## config.mk

```make
export PLATFORM = ihp-sg13g2
export DESIGN_NAME = sim_step_scheduler
export DESIGN_NICKNAME = d
export VERILOG_FILES = /design/src/rtl/sim_step_scheduler.sv
export SDC_FILE = /design/constraint.sdc
export NUM_CORES = 1
export LEC_CHECK = 0
export BUFFER_PORTS_ARGS = -buffer_cell sg13g2_buf_2
export CORE_MARGIN = 25
export CORE_UTILIZATION = 40
export DETAILED_ROUTE_END_ITERATION = 10
export SETUP_SLACK_MARGIN = 0.3
export SLEW_MARGIN = 10
export SYNTH_ARGS = -nofsm -noshare
export SYNTH_HDL_FRONTEND = slang
export SYNTH_SLANG_ARGS = --single-unit
export TNS_END_PERCENT = 1
```

## constraint.sdc

```tcl
create_clock -name Clk -period 1.76 [get_ports Clk]
set_input_delay 0.352 -clock Clk [delete_from_list [all_inputs] [get_ports Clk]]
set_output_delay 0.352 -clock Clk [all_outputs]
set_load 0.01 [all_outputs]
```

## src/rtl/sim_step_scheduler.sv

```systemverilog
// sim_step_scheduler: paces generation updates of the 8x8x8 cell simulator.
// Free-runs at a switch-selected rate, single-steps from a button while
// stopped, and hands each generation to the datapath over a req/ack
// handshake. It also counts the completed generations.
module sim_step_scheduler #(
    parameter int unsigned BASE_PERIOD = 1562500, // clocks per step at Rate=0, >= 2
    parameter int unsigned CNT_W       = 24,      // must hold BASE_PERIOD << 3
    parameter int unsigned GEN_W       = 16
) (
    input  logic             Clk,
    input  logic             Reset,    // asynchronous, active-low
    input  logic             Run,      // async switch: 1 = free-run
    input  logic             StepBtn,  // async button: single-step when stopped
    input  logic [1:0]       Rate,     // period = BASE_PERIOD << Rate
    input  logic             Clear,    // synchronous abort, zeroes counters
    output logic             StepReq,
    input  logic             StepAck,
    output logic             Running,
    output logic [GEN_W-1:0] Gen,
    output logic             Overrun
);

    typedef enum logic [1:0] {
        S_STOP = 2'd0,
        S_RUN  = 2'd1,
        S_REQ  = 2'd2
    } state_t;

    // Synchronizer and edge-detect state.
    logic [1:0]       run_sync_q;
    logic [1:0]       btn_sync_q;
    logic             btn_prev_q;
    logic             run_s;
    logic             btn_s;
    logic             btn_rise;

    // Rate tick counter.
    logic [CNT_W-1:0] cnt_q;
    logic [CNT_W-1:0] cnt_d;
    logic [CNT_W-1:0] period;
    logic [CNT_W-1:0] period_m1;
    logic             counting;
    logic             tick;

    // FSM state and registered outputs.
    state_t           state_q;
    logic             single_q;
    logic             req_q;
    logic             running_q;
    logic [GEN_W-1:0] gen_q;
    logic             overrun_q;

    assign run_s    = run_sync_q[1];
    assign btn_s    = btn_sync_q[1];
    assign btn_rise = btn_s & ~btn_prev_q;

    // Two-flop synchronizers for the switch and button, plus the button
    // edge detector. Clear deliberately leaves these alone.
    always_ff @(posedge Clk or negedge Reset) begin
        if (!Reset) begin
            run_sync_q <= '0;
            btn_sync_q <= '0;
            btn_prev_q <= 1'b0;
        end else begin
            // NOTE: clocked state always uses non-blocking assignments so
            // every flop samples the pre-edge value of its neighbours; a
            // blocking assignment here would collapse the two-flop chain.
            run_sync_q <= {run_sync_q[0], Run};
            btn_sync_q <= {btn_sync_q[0], StepBtn};
            btn_prev_q <= btn_s;
        end
    end

    // Step period for the current Rate. The compare uses >= so that a
    // Rate decrease mid-count fires on the very next cycle instead of
    // waiting for the counter to wrap.
    assign period    = CNT_W'(BASE_PERIOD) << Rate;
    assign period_m1 = period - CNT_W'(1);
    assign counting  = run_s && ((state_q == S_RUN) || (state_q == S_REQ));
    assign tick      = counting && (cnt_q >= period_m1);

    // Next value of the tick counter: zeroed when stopped or cleared,
    // frozen when Run has dropped but the FSM has not yet left.
    always_comb begin
        // NOTE: combinational blocks assign a default first so no path
        // leaves cnt_d unassigned, which would otherwise infer a latch.
        cnt_d = cnt_q;
        if (Clear || (state_q == S_STOP)) begin
            cnt_d = '0;
        end else if (counting) begin
            cnt_d = tick ? '0 : cnt_q + CNT_W'(1);
        end
    end

    // Tick counter register.
    always_ff @(posedge Clk or negedge Reset) begin
        if (!Reset) begin
            cnt_q <= '0;
        end else begin
            cnt_q <= cnt_d;
        end
    end

    // Step sequencer with registered handshake, Running, Gen and Overrun.
    // Clear outranks everything, including a coincident StepAck.
    always_ff @(posedge Clk or negedge Reset) begin
        if (!Reset) begin
            state_q   <= S_STOP;
            single_q  <= 1'b0;
            req_q     <= 1'b0;
            running_q <= 1'b0;
            gen_q     <= '0;
            overrun_q <= 1'b0;
        end else if (Clear) begin
            state_q   <= S_STOP;
            single_q  <= 1'b0;
            req_q     <= 1'b0;
            running_q <= 1'b0;
            gen_q     <= '0;
            overrun_q <= 1'b0;
        end else begin
            // A rate tick while a request is still outstanding is dropped
            // and only flagged; the datapath is too slow for this Rate.
            if (tick && (state_q == S_REQ)) begin
                overrun_q <= 1'b1;
            end

            unique case (state_q)
                S_STOP: begin
                    if (run_s) begin
                        state_q   <= S_RUN;
                        running_q <= 1'b1;
                    end else if (btn_rise) begin
                        state_q   <= S_REQ;
                        single_q  <= 1'b1;
                        req_q     <= 1'b1;
                        running_q <= 1'b0;
                    end
                end

                S_RUN: begin
                    if (!run_s) begin
                        state_q   <= S_STOP;
                        running_q <= 1'b0;
                    end else if (tick) begin
                        state_q   <= S_REQ;
                        single_q  <= 1'b0;
                        req_q     <= 1'b1;
                        running_q <= 1'b1;
                    end
                end

                S_REQ: begin
                    // The request is never abandoned: whatever Run does,
                    // we wait for the ack before choosing where to go.
                    if (StepAck) begin
                        req_q <= 1'b0;
                        gen_q <= gen_q + GEN_W'(1);
                        if (!single_q && run_s) begin
                            state_q   <= S_RUN;
                            running_q <= 1'b1;
                        end else begin
                            state_q   <= S_STOP;
                            running_q <= 1'b0;
                        end
                    end
                end

                default: begin
                    state_q   <= S_STOP;
                    single_q  <= 1'b0;
                    req_q     <= 1'b0;
                    running_q <= 1'b0;
                end
            endcase
        end
    end

    assign StepReq = req_q;
    assign Running = running_q;
    assign Gen     = gen_q;
    assign Overrun = overrun_q;

endmodule

```

==> results.json <==
{
  "outcome": "finished clean",
  "drv_fanout": 0,
  "p_per_area_nw_per_um2": 369,
  "endpoint_kind": "flop",
  "root_buffer": "buf_4",
  "wl_um": 8870,
  "nWellTaps": 0,
  "synth_area_leader_cell": "dfrbpq_1",
  "placed_cell_area_um2": 5560,
  "slew_viol_final": 0,
  "synth_cell_types": 30,
  "cts_buffer_depth": 2,
  "synthesis.nets": 328,
  "worstHoldPathType": "reg2reg",
  "finalHoldViolCount": 0,
  "core_um2": 12400,
  "synth_cells": 320,
  "highest_layer": "Metal4",
  "worstSetupPathType": "reg2reg",
  "cts_buffers": 9,
  "synthTopCellsByArea": "dfrbpq_1 48%, nor2_1 6.6%, xor2_1 5.4%",
  "tritoncts_num_sinks": 51,
  "grt_max_degree": 9,
  "final_area_um2": 5900,
  "setup_ws_ns": 0.367,
  "rows": 29,
  "route.metal3.wl_um": 3840,
  "fin_tns_setup_ns": 0,
  "worstSetupStartpointType": "flop",
  "cp.required_ns": 1.87,
  "synth.avg_cell_area_um2": 16.1,
  "finalSetupViolCount": 0,
  "wire_per_inst_um": 22.1,
  "final_core_util_pct": 47.7,
  "drive_gt1_share_pct": 13.7,
  "yosysWarnings": 1,
  "p_clk_share_pct": 20.9,
  "clkTransAtPathRegs_ns": 0.05,
  "wl_metal4_um": 187,
  "insertion_delay_ns": 0.24,
  "switching_power_w": 0.000345,
  "cts_tree": "built",
  "dpl.hpwl_um": 6640,
  "wl_metal2_um": 4850,
  "vias": 2402,
  "ctsHoldBuffers": 0,
  "drt-pass1-iter-count": 4,
  "finalCritPeriodShare_pct": 79.1,
  "die_h_um": 164,
  "io_buffers": 26,
  "dominantRegCellSynth": "dfrbpq_1",
  "grt_setup_unrepaired": "yes",
  "grt_antenna_before_repair": 0,
  "fmax_ghz": 0.718,
  "synth_seq_area_share_pct": 48.5,
  "die_area_um2": 26700,
  "ant_nets": 0,
  "grt_usage_pct": 4.65,
  "ys_ff_latch": 51,
  "die_w_um": 164,
  "cts_max_level": 3,
  "first_global_vias": 2409,
  "worstMarginPinSlew_ns": 0.306,
  "nets": 407,
  "area.growth.synth_to_final_pct": 14.5,
  "synth_top_area_share_pct": 48.5,
  "drc_errors": 0,
  "fin_crit_ns": 1.39,
  "slew_headroom_pct": 87.8,
  "power.leakage_nw": 423,
  "first_iter_violations": 94,
  "seq_power_share_pct": 73.1,
  "gr-total-overflow": 0,
  "diodes": 0,
  "cp.arrival_ns": 1.50,
  "dp_slack_ns": 0.0138,
  "worstPathMaxFanout": 4,
  "start_util_pct": 41.7,
  "syn_area_um2": 5150,
  "vias_per_cell": 5.98,
  "p_int_w": 0.00183,
  "cap_violations": 0,
  "peakVddDrop_v": 0.00324,
  "io_pins": 27,
  "gp_congestion": 0.491,
  "hold_ws_ns": 0.199,
  "fill_cells": 744,
  "fin_skew_ns": 0.00877,
  "switching_share_pct": 15.8,
  "grt_pass1_wl_um": 14500,
  "p_comb_share_pct": 5.9
}
==> routing by layer <==
metal	vias up	GRT usage [%]
Metal5	-	0
Metal4	0	0
Metal3	33	7.19
Metal2	1078	11.9
Metal1	1291	-
==> power by group through the flow <==
stage | Combinational, W | Sequential (W) | Clock, W
after floorplan | 0.0000723 | 0.00161 | 0
after global placement | 0.000121 | 0.00161 | 0
after detailed placement | 0.000123 | 0.00162 | 0
after CTS | 0.000126 | 0.00159 | 0.000471
after global routing | 0.000146 | 0.00159 | 0.000512
final | 0.000129 | 0.00159 | 0.000456
==> cell families after synthesis <==
logic type,Yosys count,share of synthesized area [%]
AOI/OAI and AO/OA,50,9.75
xor gates and xnor gates,36,10.1
buffers and inverters,22,2.96
DFF,51,48.5
muxes,1,0.352
and+or+nand+nor,160,28.3
==> sequential cells by signal (all words and copies together) (netlist names), 2 cells and up <==
register / cells
btn_sync_q: 2
Gen: 16
state_q: 2
cnt_q: 24
run_sync_q: 2
==> through the flow <==
stage,power (W),cells
after floorplan,0.00169,320
final,0.00218,402
after global routing,0.00225,402
after CTS,0.00219,385
after detailed placement,0.00174,369
after global placement,0.00174,369
==> layout make-up <==
type                       instances  area [µm²]  share of cell area [%]
sequential                        51        2510                    42.5
clock inverter                     5        27.2                   0.461
inverter                          10        54.4                   0.922
clock buffer                       9         131                    2.21
timing repair buffer              80         668                    11.3
multi-input combinational        247        2520                    42.6
==> worst paths after layout <==
| check | from | endpoint | slack, ns | cells after the start |
|---|---|---|---|---|
| setup / recovery | cnt_q[9] | cnt_q[15] | 0.37 | 7 |
| setup reg to reg | cnt_q[9] | cnt_q[15] | 0.37 | 7 |
| hold / removal | btn_sync_q[0] | btn_sync_q[1] | 0.20 | 0 |
| hold reg to reg | btn_sync_q[0] | btn_sync_q[1] | 0.20 | 0 |
| max in group asynchronous | Reset | Gen[2] | 0.86 | 3 |
| min in group asynchronous | Reset | cnt_q[10] | 0.37 | 1 |
==> placed cells by master (no fill, tap or decap), types with 5 or more instances in the layout <==
cell and instances:
a21oi_1 14, nor2b_1 10, and2_1 12, o21ai_1 21, or2_1 5, inv_1 15
nand2b_1 8, buf_1 46, nand2_1 24, dfrbpq_1 47, xnor2_1 17, xor2_1 19
and3_1 6, buf_4 11, nand4_1 10, nand3_1 16, nor2_1 47, buf_2 31
a21o_1 9
==> cells in the mapped netlist, types with 2 or more instances <==
cell      number
a22oi_1        3
and4_1         3
xor2_1        19
nor2_1        47
nor3_1         4
buf_2          6
nor4_2         2
and3_1         6
nand3_1       16
o21ai_1       21
dfrbpq_1      51
or3_1          2
a221oi_1       2
or2_1          5
inv_1         10
nor3_2         2
nor2b_1       10
nand4_1       10
a21oi_1       15
nand3b_1       2
xnor2_1       17
nand2_1       24
or4_1          3
nand2b_1       8
and2_1        13
a21o_1         9
nor4_1         2
buf_1          6
==> critical path, stage by stage, from the launching register on <==
cell	delay [ns]
dfrbpq_1	0.23
and2_1	0.14
nand4_1	0.25
nor3_2	0.20
buf_1	0.12
and4_1	0.17
xnor2_1	0.08
nor2_1	0.07
==> timing repair <==
item                       CTS  global route
setup endpoints to repair   18            28
pin swaps                    1             9
setup buffers                2            17
gates resized for setup      0            11
No activity file was read; power rests on OpenSTA's default activity.
